<file path="src/rtl/adc_sample_capture_if.sv">
// rtl/adc_sample_capture_if.sv - sample stream bundle between capture block and DMA
interface adc_sample_capture_if;
    logic [31:0] tdata;
    logic        tvalid;
    logic        tready;
    logic        tlast;

    modport master (output tdata, output tvalid, output tlast, input tready);
    modport slave  (input tdata, input tvalid, input tlast, output tready);
endinterface

</file>
<file path="src/rtl/adc_sample_capture.sv">
// rtl/adc_sample_capture.sv - serial ADC readout into a packetised sample stream
module adc_sample_capture #(
    parameter int DATA_WIDTH = 18,
    parameter int SCK_DIV    = 1,
    parameter int PACKET_LEN = 1024
) (
    input  logic                 aclk,
    input  logic                 areset,
    input  logic                 trigger,
    output logic                 sck,
    input  logic                 sdo,
    adc_sample_capture_if.master m_axis,
    output logic                 last,
    input  logic                 clear_overrun,
    output logic                 overrun,
    output logic [15:0]          overrun_count
);
    localparam int DIV_W  = $clog2(SCK_DIV + 1);
    localparam int CNT_W  = $clog2(DATA_WIDTH + 1);
    localparam int BEAT_W = $clog2(PACKET_LEN + 1);

    typedef enum logic [1:0] {
        IDLE     = 2'd0,
        SHIFT_LO = 2'd1,
        SHIFT_HI = 2'd2
    } state_t;

    state_t              r_state;
    state_t              w_next_state;
    logic [DIV_W-1:0]    r_div_cnt;
    logic [CNT_W-1:0]    r_bit_cnt;
    logic [DATA_WIDTH-1:0] r_shift;
    logic [DATA_WIDTH-1:0] w_shift_next;
    logic [BEAT_W-1:0]   r_beat;
    logic [BEAT_W-1:0]   w_beat_next;
    logic                r_sck;
    logic                r_tvalid;
    logic                r_tlast;
    logic [31:0]         r_tdata;
    logic                r_last;
    logic                r_overrun;
    logic [15:0]         r_ovr_cnt;
    logic                w_div_done;
    logic                w_bit_last;
    logic                w_shift_en;
    logic                w_sample;
    logic                w_hs;
    logic                w_load;
    logic                w_drop;
    logic                w_trig_ovr;
    logic [1:0]          w_ovr_inc;
    logic [16:0]         w_ovr_sum;

    assign w_div_done   = (r_div_cnt == DIV_W'(SCK_DIV - 1));
    assign w_bit_last   = (r_bit_cnt == CNT_W'(DATA_WIDTH - 1));
    assign w_shift_next = (r_shift << 1) | DATA_WIDTH'(sdo);
    assign w_hs         = r_tvalid && m_axis.tready;
    // A finished sample may replace a beat that is leaving in the same cycle.
    assign w_load       = w_sample && (!r_tvalid || w_hs);
    assign w_drop       = w_sample && !w_load;
    assign w_trig_ovr   = trigger && (r_state != IDLE);
    assign w_ovr_inc    = {1'b0, w_trig_ovr} + {1'b0, w_drop};
    assign w_ovr_sum    = {1'b0, r_ovr_cnt} + 17'(w_ovr_inc);
    assign w_beat_next  = w_hs ? (r_tlast ? '0 : r_beat + 1'b1) : r_beat;

    always_ff @(posedge aclk) begin
        if (areset) begin
            r_state <= IDLE;
        end else begin
            r_state <= w_next_state;
        end
    end

    always_comb begin
        w_next_state = r_state;
        w_shift_en   = 1'b0;
        w_sample     = 1'b0;
        case (r_state)
            IDLE: begin
                if (trigger) w_next_state = SHIFT_LO;
            end
            SHIFT_LO: begin
                if (w_div_done) w_next_state = SHIFT_HI;
            end
            SHIFT_HI: begin
                if (w_div_done) begin
                    w_shift_en = 1'b1;
                    if (w_bit_last) begin
                        w_sample     = 1'b1;
                        w_next_state = IDLE;
                    end else begin
                        w_next_state = SHIFT_LO;
                    end
                end
            end
            default: w_next_state = IDLE;
        endcase
    end

    always_ff @(posedge aclk) begin
        if (areset) begin
            r_sck     <= 1'b0;
            r_div_cnt <= '0;
            r_bit_cnt <= '0;
            r_shift   <= '0;
            r_beat    <= '0;
            r_tvalid  <= 1'b0;
            r_tlast   <= 1'b0;
            r_tdata   <= '0;
            r_last    <= 1'b0;
            r_overrun <= 1'b0;
            r_ovr_cnt <= '0;
        end else begin
            r_sck     <= (w_next_state == SHIFT_HI);
            r_div_cnt <= (r_state == IDLE || w_div_done) ? '0 : r_div_cnt + 1'b1;
            if (r_state == IDLE) begin
                r_bit_cnt <= '0;
            end else if (w_shift_en) begin
                r_bit_cnt <= r_bit_cnt + 1'b1;
            end
            if (w_shift_en) r_shift <= w_shift_next;
            r_beat <= w_beat_next;
            r_last <= w_hs && r_tlast;
            // tlast uses the post-handshake beat index so back-to-back beats frame correctly.
            if (w_load) begin
                r_tdata  <= 32'(w_shift_next);
                r_tvalid <= 1'b1;
                r_tlast  <= (w_beat_next == BEAT_W'(PACKET_LEN - 1));
            end else if (w_hs) begin
                r_tvalid <= 1'b0;
                r_tlast  <= 1'b0;
            end
            if (clear_overrun) begin
                r_overrun <= 1'b0;
                r_ovr_cnt <= '0;
            end else if (w_ovr_inc != 2'd0) begin
                r_overrun <= 1'b1;
                r_ovr_cnt <= w_ovr_sum[16] ? 16'hFFFF : w_ovr_sum[15:0];
            end
        end
    end

    assign sck           = r_sck;
    assign m_axis.tdata  = r_tdata;
    assign m_axis.tvalid = r_tvalid;
    assign m_axis.tlast  = r_tlast;
    assign last          = r_last;
    assign overrun       = r_overrun;
    assign overrun_count = r_ovr_cnt;
endmodule

</file>
<file path="src/flat_wrapper.sv">
// flat-port wrapper written by rule: the top's interface ports become plain ports
module adc_sample_capture_flat 
#(
    parameter int DATA_WIDTH = 18,
    parameter int SCK_DIV    = 1,
    parameter int PACKET_LEN = 1024
)
  (aclk, areset, trigger, sck, sdo, last, clear_overrun, overrun, overrun_count, m_axis_tdata, m_axis_tvalid, m_axis_tlast, m_axis_tready);
  adc_sample_capture_if m_axis_i ();
  input  logic aclk;
  input  logic areset;
  input  logic trigger;
  output logic sck;
  input  logic sdo;
  output logic last;
  input  logic clear_overrun;
  output logic overrun;
  output logic [15:0] overrun_count;
  output wire logic [$bits(m_axis_i.tdata)-1:0] m_axis_tdata;
  output wire logic [$bits(m_axis_i.tvalid)-1:0] m_axis_tvalid;
  output wire logic [$bits(m_axis_i.tlast)-1:0] m_axis_tlast;
  input wire logic [$bits(m_axis_i.tready)-1:0] m_axis_tready;
  assign m_axis_tdata = m_axis_i.tdata;
  assign m_axis_tvalid = m_axis_i.tvalid;
  assign m_axis_tlast = m_axis_i.tlast;
  assign m_axis_i.tready = m_axis_tready;
  adc_sample_capture #(.DATA_WIDTH(DATA_WIDTH), .SCK_DIV(SCK_DIV), .PACKET_LEN(PACKET_LEN)) u_core (.aclk(aclk), .areset(areset), .trigger(trigger), .sck(sck), .sdo(sdo), .m_axis(m_axis_i), .last(last), .clear_overrun(clear_overrun), .overrun(overrun), .overrun_count(overrun_count));
endmodule
</file>
<file path="config.mk">
export PLATFORM = ihp-sg13g2
export DESIGN_NAME = adc_sample_capture_flat
export DESIGN_NICKNAME = d
export VERILOG_FILES = /design/src/rtl/adc_sample_capture_if.sv /design/src/rtl/adc_sample_capture.sv /design/src/flat_wrapper.sv
export SDC_FILE = /design/constraint.sdc
export NUM_CORES = 1
export LEC_CHECK = 0
export BUFFER_PORTS_ARGS = -buffer_cell sg13g2_buf_4
export CAP_MARGIN = 20
export CELL_PAD_IN_SITES_DETAIL_PLACEMENT = 1
export CELL_PAD_IN_SITES_GLOBAL_PLACEMENT = 2
export CORE_MARGIN = 20
export CORE_UTILIZATION = 30
export CTS_BUF_LIST = sg13g2_buf_8
export CTS_CLUSTER_SIZE = 6
export DETAILED_ROUTE_END_ITERATION = 8
export HOLD_SLACK_MARGIN = 0.03
export PLACE_DENSITY = 0.78
export SYNTH_ARGS = -nofsm -noshare
export SYNTH_HDL_FRONTEND = slang
export SYNTH_SLANG_ARGS = --single-unit
</file>
<file path="constraint.sdc">
create_clock -name aclk -period 1.72 [get_ports aclk]
set_clock_uncertainty 0.2 [all_clocks]
set_input_delay 0.344 -clock aclk [delete_from_list [all_inputs] [get_ports aclk]]
set_output_delay 0.344 -clock aclk [all_outputs]
set_load 0.01 [all_outputs]
</file>
# Yosys cells after proc, flatten, opt, wreduce, memory -nomap -nowiden
# Cells that the tools add are included.
# word_totals
elab_cells,56
regBits,75
in_bits,6
# classes
n_addsub,5
bitwise,2
n_reduce_logical,16
n_eq_ne,5
muxes,16
# op_table
operator,n
$mux 11,2
$or 18x1->18,1
$add 16x2->17,1
$mux 16,1
$add 11x1->11 const B,1
$eq 11x10->1 const B,1
$mux 1,9
$mux 2,3
$pmux 2 s3,1
$reduce_bool 2->1,3
$reduce_or 2->1,3
$add 5x1->5 const B,1
$eq 5x5->1 const B,1
$logic_and 1x1->1,5
$eq 2x2->1 const B,2
$add 1x1->2,1
$eq 2x1->1 const B,1
$logic_not 1->1,2
$logic_not 2->1,1
$logic_or 1x1->1,2
$add 1x1->1 const B,1
$not 1->1,1

# Longest topological paths before layout
# Gate-level depths: netlist of the first run.
# logic_depth
depth_word,10
mapped_depth,9
mapped_depth_nobuf,6

# Least setup slack after synthesis of the first run
# No wires, ideal clock.
# synth_timing
kind,register to register
start,reg u_core.r_state[1]
end,reg u_core.r_ovr_cnt[10] (netlist: u_core.overrun_count[10])
arrival_ns,1.223
setup_time_ns,0.138
path_slack_ns,0.159
path_buffers,3
t_required_ns,1.382
stages_incl_launch_ff,10
path_cell_list,dfrbpq_1 -> and2_1 -> nand4_1 -> buf_4 -> or2_1 -> o21ai_1 -> buf_2 -> buf_8 -> nand4_1 -> a221oi_1
# synth_via
elab_chain_cells,8
elab_cells_between_ends,11
cone_classes,add/sub (2); eq/ne (1); mux (2); reduce/logical (6)
# synth_lines
element,line,text
start: declaration,adc_sample_capture.sv:28,state_t r_state;
start signal: assignment,adc_sample_capture.sv:70,r_state <= w_next_state;
$eq 2x2->1,adc_sample_capture.sv:78,case (r_state)
$mux 1,adc_sample_capture.sv:78,
$logic_and 1x1->1,adc_sample_capture.sv:59,assign w_load = w_sample && (!r_tvalid || w_hs);
$logic_not 1->1,adc_sample_capture.sv:60,assign w_drop = w_sample && !w_load;
$logic_and 1x1->1,adc_sample_capture.sv:60,
$add 1x1->2 (*),adc_sample_capture.sv:62,"assign w_ovr_inc = {1'b0, w_trig_ovr} + {1'b0, w_drop};"
$add 16x2->17,adc_sample_capture.sv:63,"assign w_ovr_sum = {1'b0, r_ovr_cnt} + 17'(w_ovr_inc);"
$mux 16,adc_sample_capture.sv:138,r_ovr_cnt <= w_ovr_sum[16] ? 16'hFFFF : w_ovr_sum[15:0];
end signal: assignment,adc_sample_capture.sv:138,
end: declaration,adc_sample_capture.sv:42,logic [15:0] r_ovr_cnt;
# Mark *: on every way between the ends. The rest lies on a longest branch, timed or not.
# A chain may end at the register's enable or synchronous reset.

# Worst setup path in the final report of the first run
# layout_timing
start,reg u_core.r_div_cnt
end,reg u_core.r_ovr_cnt[6] (netlist: u_core.overrun_count[6])
# layout_via
elab_chain_cells,8
elab_cells_between_ends,9
cone_classes,add/sub (2); mux (3); reduce/logical (4)
# layout_lines
element,line,text
start: declaration,adc_sample_capture.sv:30,logic [DIV_W-1:0] r_div_cnt;
start signal: assignment,adc_sample_capture.sv:115,r_div_cnt <= (r_state == IDLE || w_div_done) ? '0 : r_div_cnt + 1'b1;
$mux 1 (*),adc_sample_capture.sv:86,if (w_div_done) begin
$mux 1 (*),adc_sample_capture.sv:78,
$logic_and 1x1->1,adc_sample_capture.sv:59,
$logic_not 1->1,adc_sample_capture.sv:60,
$logic_and 1x1->1 (*),adc_sample_capture.sv:60,
$add 1x1->2 (*),adc_sample_capture.sv:62,
$add 16x2->17,adc_sample_capture.sv:63,
$mux 16,adc_sample_capture.sv:138,
# Marked as above.

==> out/qor.yml, run 1 <==
dp_cells: 521
yosys-top-cells-area: "dfrbpq_1 57%, nand2_1 9.2%, a21oi_1 6.9%, nor2_1 3.5%, buf_1 3.4%"
ys_types: 29
powerDensity_nw_per_um2: 441
dr.pass1.iters: 4
period_share: 0.961
synth_compound_gate_area_share: 0.0984
worst_slew_pin_slew_ps: 279
dr_total_vias: 2825
p_sw_uw: 531
clk_pin_slew_ps: 30
core_sq_um: 20400
grtUsageTotal: 0.0481
initial_core_util: 0.314
cts_buffers: 17
wl_metal3_mm: 4.97
syn_area_per_cell_sq_um: 16.4
place_ws_ps: -57.8
taps: 0
cellInternalPower_mw: 3.09
placed_area_sq_um: 7690
holdWs_ps: 83.3
area.growth.synth_to_final_pct: 27.8
grt_pass1_vias: 3068
r2r_start: "u_core.r_div_cnt"
crit_path_max_fanout: 7
wl_metal2_mm: 6.90
antenna_found_initial: 0
slowest_stage: "dfrbpq_1"
cts_max_path_buffers: 2
r2r-end: "u_core.overrun_count[6]"
wl_metal4_um: 31
p_sw_frac: 0.147
synth_comb_area_leader: "simple AND/OR/NAND/NOR gates"
combinationalPowerShare: 0.023
syn_area_sq_um: 6410
slew_violations: 0
synth_top_area_cell: "dfrbpq_1"
worstRegToRegCells: 9
peakVddDrop_uv: 11600
drt-initial-drc-count: 110
crit_top_cell: "buf_1"
synthMuxAreaShare: 0.00283
ys_ff_latch: 74
die_w_um: 186
hold_violations: 0
synthCells: 390
power_mw: 3.62
maxUsedRoutingLayer: "Metal4"
ctsHoldBuffers: 0
crit_arrival_ps: 1540
min_path_type: "in2reg"
ant_nets: 0
drv_fanout: 1
critPathCaptureType: "register"
ioPinCount: 59
maxCapViolations: 0
htreeDepth: 4
grt_start_max_net_pins: 17
maxSlewHeadroom: 0.889
setup_slack_ps: 67.8
yosys_warnings: 1
worstHoldPathCells: 2
dieArea_sq_um: 34700
cts_tree: "built"
yosys.area_share.simple: 0.234
hold_end: "u_core.m_axis.tvalid"
clock_power_share: 0.330
root_buffer: "buf_8"
fillers: 1462
crit_buf_inv: 3
status: "complete, but fails checks"
dieHeight_um: 186
final_net_count: 552
clkLatencyLatePin_ps: 220
layout.cells.non_filler: 550
worstSetupStartpointType: "register"
grt_overflow: 0
max_clock_freq_mhz: 605
drive_gt1_frac: 0.138
min_period_ps: 1650
cts.sinks: 74
total_leakage_power_nw: 745
ys_seq_area_frac: 0.565
r2r_slack_ps: 70
vias_per_cell: 5.14
route.detailed.drc: 0
wl_per_cell_um: 21.6
critPathTopFamily: "simple AND/OR/NAND/NOR gates"
hold_start: "areset"
finalSetupViolCount: 0
n_antenna_cell: 0
power_frac_seq: 0.647
cp_slowest_stage_delay_ps: 200
required_ps: 1610
synth_top_area_frac: 0.565
violations: "max-fanout violations"
fin_area_sq_um: 8200
worst-setup-path-type: "reg2reg"
wirelength_mm: 11.9
portBuffers: 44
hpwlAfterDp_mm: 9.22
synth-xor-area-share: 0.0407
grt_first_pass_wirelength_mm: 19.2
gp_congestion: 0.494
crit_chain: "nor2_2, nand4_1, or2_1, o21ai_1, buf_4, buf_1, buf_1, and2_1, a221oi_1"
num_rows: 37
## registers in the layout (all words and copies together), names as in the netlist
name / flops
u_core.r_beat: 11
u_core.r_state: 2
u_core.overrun: 1
u_core.r_div_cnt: 1
u_core.m_axis.tvalid: 1
u_core.overrun_count: 16
u_core.m_axis.tlast: 1
u_core.last: 1
u_core.r_shift: 17
u_core.r_bit_cnt: 5
u_core.m_axis.tdata: 18
## worst max-delay path by stage
stage	startpoint	end	slack [ps]	depth (start not counted)
3_5_place_dp	trigger	u_core.overrun_count[10]	-60	8
4_1_cts	u_core.r_bit_cnt[4]	u_core.overrun_count[10]	70	7
3_3_place_gp	trigger	u_core.overrun_count[4]	10	9
6_report	u_core.r_div_cnt	u_core.overrun_count[6]	70	9
5_1_grt	u_core.r_bit_cnt[1]	u_core.overrun_count[6]	-10	9
2_1_floorplan	u_core.r_state[1]	u_core.overrun_count[10]	160	9
## synthesized netlist by cell type
cell	instances
buf_1	30
o21ai_1	7
a22oi_1	1
nand4_1	9
and4_1	7
a221oi_1	6
xor2_1	10
tielo	1
and2_1	9
and3_1	4
nor3_1	17
nand3_1	11
nand2b_1	4
inv_1	16
xnor2_1	8
or2_1	3
nor2b_1	2
buf_8	1
mux2_1	1
dfrbpq_1	74
tiehi	1
nand2_1	81
buf_2	2
nor2_1	31
a21oi_1	49
nor4_1	1
buf_4	1
a21o_1	2
nor2_2	1
## power by group through the flow
stage / Clock (mW) / Combinational (mW) / Sequential (mW)
finish: 1.20 / 0.0839 / 2.34
global route: 1.30 / 0.0968 / 2.34
CTS: 1.24 / 0.0783 / 2.34
detailed placement: 0 / 0.0782 / 2.36
global placement: 0 / 0.0772 / 2.36
floorplan: 0 / 0.0579 / 2.36
## metal layers
layer   up-vias  track usage
Metal5        -            0
Metal4        0            0
Metal3       15       0.0733
Metal2     1227        0.125
Metal1     1583            -
## cells by family (layout without fill, tap and decap cells)
family                    Yosys count  after routing
xor gates and xnor gates           18             18
and+or+nand+nor                   180            180
muxes                               1              1
buffers and inverters              50            123
AOI/OAI and AO/OA                  65             65
DFF                                74             74
other                               2             89
## cell type report
class	instances	area (sq um)	share of cell area
Sequential cell	74	3630	0.443
Timing Repair Buffer	84	976	0.119
Inverter	16	87.1	0.0106
Multi-Input combinational cell	264	2430	0.296
Clock inverter	6	32.7	0.00398
Tie cell	89	646	0.0788
Clock buffer	17	401	0.0489
## stage by stage
stage,utilization,setup TNS [ps]
3_3_place_gp,0.377,0
3_5_place_dp,0.377,-318
6_report,0.402,0
2_1_floorplan,-,0
4_1_cts,0.398,0
5_1_grt,0.402,-14.3
## worst reg2reg max path: cells and delay by family, from the launching register on
kind / cells / stage delay (ps)
AOI/OAI and AO/OA: 2 / 240
buffers and inverters: 3 / 330
DFF: 1 / 200
and+or+nand+nor: 4 / 550
## cell usage in the layout, fill, tap and decap left out, drive strengths merged
master	synthesis	final
nor2b	2	2
and3	4	4
dfrbpq	74	74
xnor2	8	8
a22oi	1	1
nand3	11	11
tiehi	1	74
mux2	1	1
o21ai	7	7
nand2b	4	4
and4	7	7
a21oi	49	49
a221oi	6	6
xor2	10	10
a21o	2	2
and2	9	9
buf	34	101
nor2	32	32
inv	16	22
nor3	17	17
tielo	1	15
nor4	1	1
nand4	9	9
nand2	81	81
or2	3	3
## timing repair
item                                    in CTS  in global routing
setup buffers                                0                  6
endpoints found under the setup margin       0                 11
gates resized for setup                      0                  8
(Power assumes the default switching activity.)
==> run 2, diff against run 1 <==
- CORE_UTILIZATION: 30 -> 38
- PLACE_DENSITY: 0.78 -> 0.94
==> run 2 against run 1 <==
Compared with the run above:
- the run still ends with max-fanout violations unresolved
- count of clock-buffer cells in the layout unchanged
- largest power group unchanged
- highest routed layer unchanged
- core utilization increased by 10 points
- combinational power decreased by 0.5%
- worst setup slack improved by 39 ps
- critical path depth decreased by 1
- clock power about the same
- final cell count decreased by 1.1%
- first-iteration DRC count decreased by 18%
- worst hold slack improved by 4.9 ps
==> out/qor.yml, run 2 (synthesis results as in run 1) <==
clock_power_share: 0.332  # +0.002
n_antenna_cell: 0  # unchanged
holdWs_ps: 88.2  # +4.89 ps
gp_congestion: 0.492  # -0.49%
placed_area_sq_um: 7630  # -0.83%
worst-setup-path-type: "reg2reg"
hold_end: "u_core.m_axis.tvalid"
r2r_slack_ps: 110  # +40 ps
grt_first_pass_wirelength_mm: 19.6  # +1.8%
crit_buf_inv: 2  # -1
multi_input_area_sq_um: 2430  # +0.15%
fin_area_sq_um: 8120  # -0.91%
combinationalPowerShare: 0.023  # about the same
r2r-end: "u_core.overrun_count[11]"
violations: "max-fanout violations"
fillers: 1118  # -24%
final_common_cell: "nand2_1"
grtUsageTotal: 0.0592  # +0.0110
largest_register_ffs: 18  # unchanged
grt_pass1_vias: 3102  # +1.1%
final_cell_mix: "81 x nand2_1, 74 x tiehi, 73 x dfrbpq_1"
period_share: 0.938  # -0.0229
root_buffer: "buf_8"
peakVddDrop_uv: 4600  # -60%
ant_nets: 0  # unchanged
worst_slew_pin_slew_ps: 207  # -71.9 ps
slowest_stage: "dfrbpq_1"
slew_violations: 0  # unchanged
maxCapViolations: 0  # unchanged
critPathCaptureType: "register"
layout.cells.non_filler: 544  # -1.1%
drv_fanout: 1  # unchanged
dr_total_vias: 2891  # +2.3%
cts_buffers: 17  # unchanged
drive_gt1_frac: 0.138  # -0.000314
power_frac_seq: 0.645  # -0.002
hold_violations: 0  # unchanged
min_path_type: "in2reg"
antenna_found_initial: 0  # unchanged
finalSetupViolCount: 0  # unchanged
dieHeight_um: 170  # -8.8%
critPathTopFamily: "simple AND/OR/NAND/NOR gates"
dp_cells: 517  # -0.77%
hpwlAfterDp_mm: 9.30  # +0.91%
seqCellArea_sq_um: 3630  # about the same
min_period_ps: 1610  # -39.4 ps
route.detailed.drc: 0  # unchanged
core_sq_um: 16200  # -21%
clk_pin_slew_ps: 30  # about the same
grt_start_max_net_pins: 17  # unchanged
crit_path_max_fanout: 7  # unchanged
cellInternalPower_mw: 3.09  # about the same
worstSetupStartpointType: "register"
status: "complete, but fails checks"
cp_slowest_stage_delay_ps: 200  # about the same
clkLatencyLatePin_ps: 230  # about the same
max_clock_freq_mhz: 620  # +2.4%
r2r_start: "u_core.r_div_cnt"
htreeDepth: 4  # unchanged
powerDensity_nw_per_um2: 446  # +1.0%
p_sw_uw: 538  # +1.3%
die_w_um: 170  # -8.8%
worstRegToRegCells: 8  # -1
crit_chain: "nor2_2, nand4_1, or2_1, o21ai_1, buf_2, buf_2, and4_1, nor3_1"
num_rows: 33  # -11%
taps: 0  # unchanged
p_sw_frac: 0.148  # +0.00177
cts_tree: "built"
required_ps: 1620  # about the same
ioPinCount: 59  # unchanged
dr.pass1.iters: 4  # unchanged
final_net_count: 546  # -1.1%
dieArea_sq_um: 28900  # -17%
crit_arrival_ps: 1510  # -30 ps
area.growth.synth_to_final_pct: 26.7
worstHoldPathCells: 2  # unchanged
total_leakage_power_nw: 489  # -34%
wirelength_mm: 12.0  # +0.50%
maxSlewHeadroom: 0.917  # +0.0287
vias_per_cell: 5.31  # +3.5%
cts_max_path_buffers: 2  # unchanged
hold_start: "areset"
drt-initial-drc-count: 90  # -18%
grt_overflow: 0  # unchanged
portBuffers: 44  # unchanged
cts.sinks: 74  # unchanged
initial_core_util: 0.397  # +0.0825
wl_per_cell_um: 22.0  # +1.6%
power_mw: 3.62  # +0.12%
crit_top_cell: "buf_2"
run 2: worst max path at each step:
| stage | start | to | depth (start not counted) |
|---|---|---|---|
| after floorplan | u_core.r_state[1] | u_core.overrun_count[10] | 9 |
| after global placement | trigger | u_core.overrun_count[13] | 8 |
| after detailed placement | trigger | u_core.overrun_count[14] | 8 |
| after CTS | u_core.r_bit_cnt[1] | u_core.overrun_count[14] | 7 |
| after global routing | u_core.r_bit_cnt[4] | u_core.overrun_count[11] | 8 |
| final | u_core.r_div_cnt | u_core.overrun_count[11] | 8 |
run 2: routing by layer:
| layer | wire length (um) | GRT usage |
|---|---|---|
| Metal2 | 6860 | 0.158 |
| Metal3 | 4910 | 0.0874 |
| Metal4 | 185 | 0 |
| Metal5 | 0 | 0 |
run 2: repair_timing:
item | CTS | global route
hold buffers | 0 | 0
endpoints found under the setup margin | 0 | 30
setup buffers | 0 | 4
resized for setup | 0 | 11
run 2: cell type report:
class / instances / area share
timing repair buffer: 78 / 0.111
inverter: 16 / 0.0107
sequential: 74 / 0.446
tie: 89 / 0.0795
clock buffer: 17 / 0.0494
clock inverter: 6 / 0.00402
multi-input combinational: 264 / 0.299
run 2: worst reg2reg max path, delay by kind of cell (launching register included):
family,cells,stage delay [ps]
AND/OR/NAND/NOR,5,650
buffers and inverters,2,260
flip-flops,1,200
AO/OA/AOI/OAI,1,170
run 2: power groups by stage:
stage          clock (mW)  sequential, mW  combinational (mW)
2_1_floorplan           0            2.36              0.0579
3_3_place_gp            0            2.36              0.0773
3_5_place_dp            0            2.36              0.0791
4_1_cts              1.23            2.34              0.0797
5_1_grt              1.30            2.34              0.0966
6_report             1.20            2.34              0.0835
run 2: metrics by stage:
step | util | TNS (ps) | setup WS (ps)
6_report | 0.503 | 0 | 107
5_1_grt | 0.503 | -10.3 | -10.3
4_1_cts | 0.499 | 0 | 28.4
3_5_place_dp | 0.472 | 0 | 15.6
3_3_place_gp | 0.472 | 0 | 112
2_1_floorplan | - | 0 | 159
==> run 3, diff against run 2 <==
==> constraint.sdc (replaced) <==
create_clock -name aclk -period 1.72 [get_ports aclk]
set_clock_uncertainty 0.2 [all_clocks]
set_input_delay 0.086 -clock aclk [delete_from_list [all_inputs] [get_ports aclk]]
set_output_delay 0.086 -clock aclk [all_outputs]
set_load 0.01 [all_outputs]
==> run 3 against run 2 <==
Compared with the run above:
- the run still ends with max-fanout violations unresolved
- highest routed layer unchanged
- combinational power up 5.6%
- largest power group unchanged
- sequential cell count stayed put
- critical endpoint is now u_core.overrun_count[9]
- critical path type is now in2reg
- critical path depth is 2 higher
- largest cell class unchanged
- sequential power is essentially flat
==> out/qor.yml, run 3 (synthesis results as in run 1) <==
largest_register_ffs: 18  # unchanged
final_common_cell: "nand2_1"
hold_violations: 0  # unchanged
final_util: 0.507  # +0.00404
crit_arrival_ps: 1480  # -30 ps
root_buffer: "buf_8"
gp_congestion: 0.495  # +0.57%
worstSetupStartpointType: "input port"
worst-setup-path-type: "in2reg"
worstHoldPathCells: 2  # unchanged
placed_area_sq_um: 7620  # about the same
wirelength_mm: 12.1  # +1.4%
dr_total_vias: 2856  # -1.2%
status: "complete, but fails checks"
powerDensity_nw_per_um2: 443  # -0.72%
violations: "max-fanout violations"
fin_area_sq_um: 8190  # +0.80%
route.detailed.drc: 0  # unchanged
slew_violations: 0  # unchanged
setup_slack_ps: 120  # +13.0 ps
grt_pass1_vias: 3129  # +0.87%
setup_tns_ps: 0  # unchanged
layout.cells.non_filler: 548  # +0.74%
core_sq_um: 16200  # unchanged
maxSlewHeadroom: 0.890  # -0.0270
cts_max_path_buffers: 2  # unchanged
dieHeight_um: 170  # unchanged
grt_start_max_net_pins: 17  # unchanged
hpwlAfterDp_mm: 9.42  # +1.3%
dieArea_sq_um: 28900  # unchanged
drive_gt1_frac: 0.130  # -0.00831
portBuffers: 44  # unchanged
drv_fanout: 1  # unchanged
wl_per_cell_um: 22.1  # +0.63%
dr.pass1.iters: 4  # unchanged
holdWs_ps: 96.5  # +8.28 ps
cts_tree: "built"
dp_cells: 516  # -0.19%
max_clock_freq_mhz: 625  # +0.81%
required_ps: 1600  # -20 ps
ant_nets: 0  # unchanged
maxCapViolations: 0  # unchanged
n_antenna_cell: 0  # unchanged
critPathCaptureType: "register"
final_cell_mix: "81 x nand2_1, 74 x tiehi, 73 x dfrbpq_1"
clkLatencyLatePin_ps: 220  # about the same
finalSetupViolCount: 0  # unchanged
num_rows: 33  # unchanged
cts_buffers: 17  # unchanged
period_share: 0.930  # -0.00754
power_mw: 3.63  # about the same
min_path_type: "reg2reg"
total_leakage_power_nw: 484  # -1.1%
vias_per_cell: 5.21  # -1.9%
grtUsageTotal: 0.0599  # +0.000761
grt_first_pass_wirelength_mm: 19.5  # -0.41%
clk_pin_slew_ps: 30  # about the same
cts.sinks: 74  # unchanged
htreeDepth: 4  # unchanged
worstRegToRegCells: 8  # unchanged
initial_core_util: 0.397  # unchanged
place_ws_ps: 66.5  # +50.9 ps
antenna_found_initial: 0  # unchanged
peakVddDrop_uv: 6090  # +32%
crit_path_max_fanout: 8  # +1
ioPinCount: 59  # unchanged
min_period_ps: 1600  # -13.0 ps
area.growth.synth_to_final_pct: 27.7
rsz0062_at_grt: "true"
grt_overflow: 0  # unchanged
final_net_count: 550  # +0.73%
taps: 0  # unchanged
die_w_um: 170  # unchanged
drt-initial-drc-count: 97  # +7.8%
worst_slew_pin_slew_ps: 275  # +67.8 ps
==> run 3: cell types whose count changed in the layout (fill, tap and decap cells not counted), sizes merged <==
cell	change
buf	-1
dlygate4sd3	+5
==> run 3: repair_timing <==
item | 4_1_cts | 5_1_grt
gates resized for setup | 0 | 7
hold buffers | 5 | 0
endpoints found under the hold margin | 30 | 0
setup buffers | 0 | 4
endpoints found under the setup margin | 0 | 15
==> run 3: worst paths after layout <==
kind | startpoint | end | slack, ps
max | trigger | u_core.overrun_count[9] | 120
min | u_core.r_shift[16] | u_core.m_axis.tdata[17] | 100
max reg2reg | u_core.r_state[1] | u_core.overrun_count[9] | 120
min reg2reg | u_core.r_shift[16] | u_core.m_axis.tdata[17] | 100
==> run 3: final cells by class <==
| class | count | area (sq um) |
|---|---|---|
| fill | 1118 | 7980 |
| clock inverter | 6 | 32.7 |
| tie | 89 | 646 |
| inverter | 16 | 87.1 |
| sequential | 74 | 3630 |
| multi-input combinational | 264 | 2430 |
| clock buffer | 17 | 401 |
| timing repair buffer | 82 | 967 |
==> run 3: worst max-delay path, cell delays in order <==
cell and delay (ps):
dlygate4sd3_1 350, buf_4 90, o21ai_1 140, a21oi_1 140
nand2_1 80, o21ai_1 130, buf_2 140, buf_1 80
nand3_1 70, a221oi_1 170
==> run 3: power breakdown <==
part	internal (mW)	switching (mW)	total, mW
Sequential	2.34	0.00482	2.34
Combinational	0.0266	0.0616	0.0882
Clock	0.728	0.469	1.20
Total	3.09	0.535	3.63
==> run 3: per-layer routing <==
metal	vias up	share of wire	global-route usage	routed length (um)
Metal1	1571	-	-	-
Metal5	-	0	0	0
Metal4	0	0.0059	0	72
Metal3	18	0.39	0.0851	4790
Metal2	1267	0.60	0.164	7260
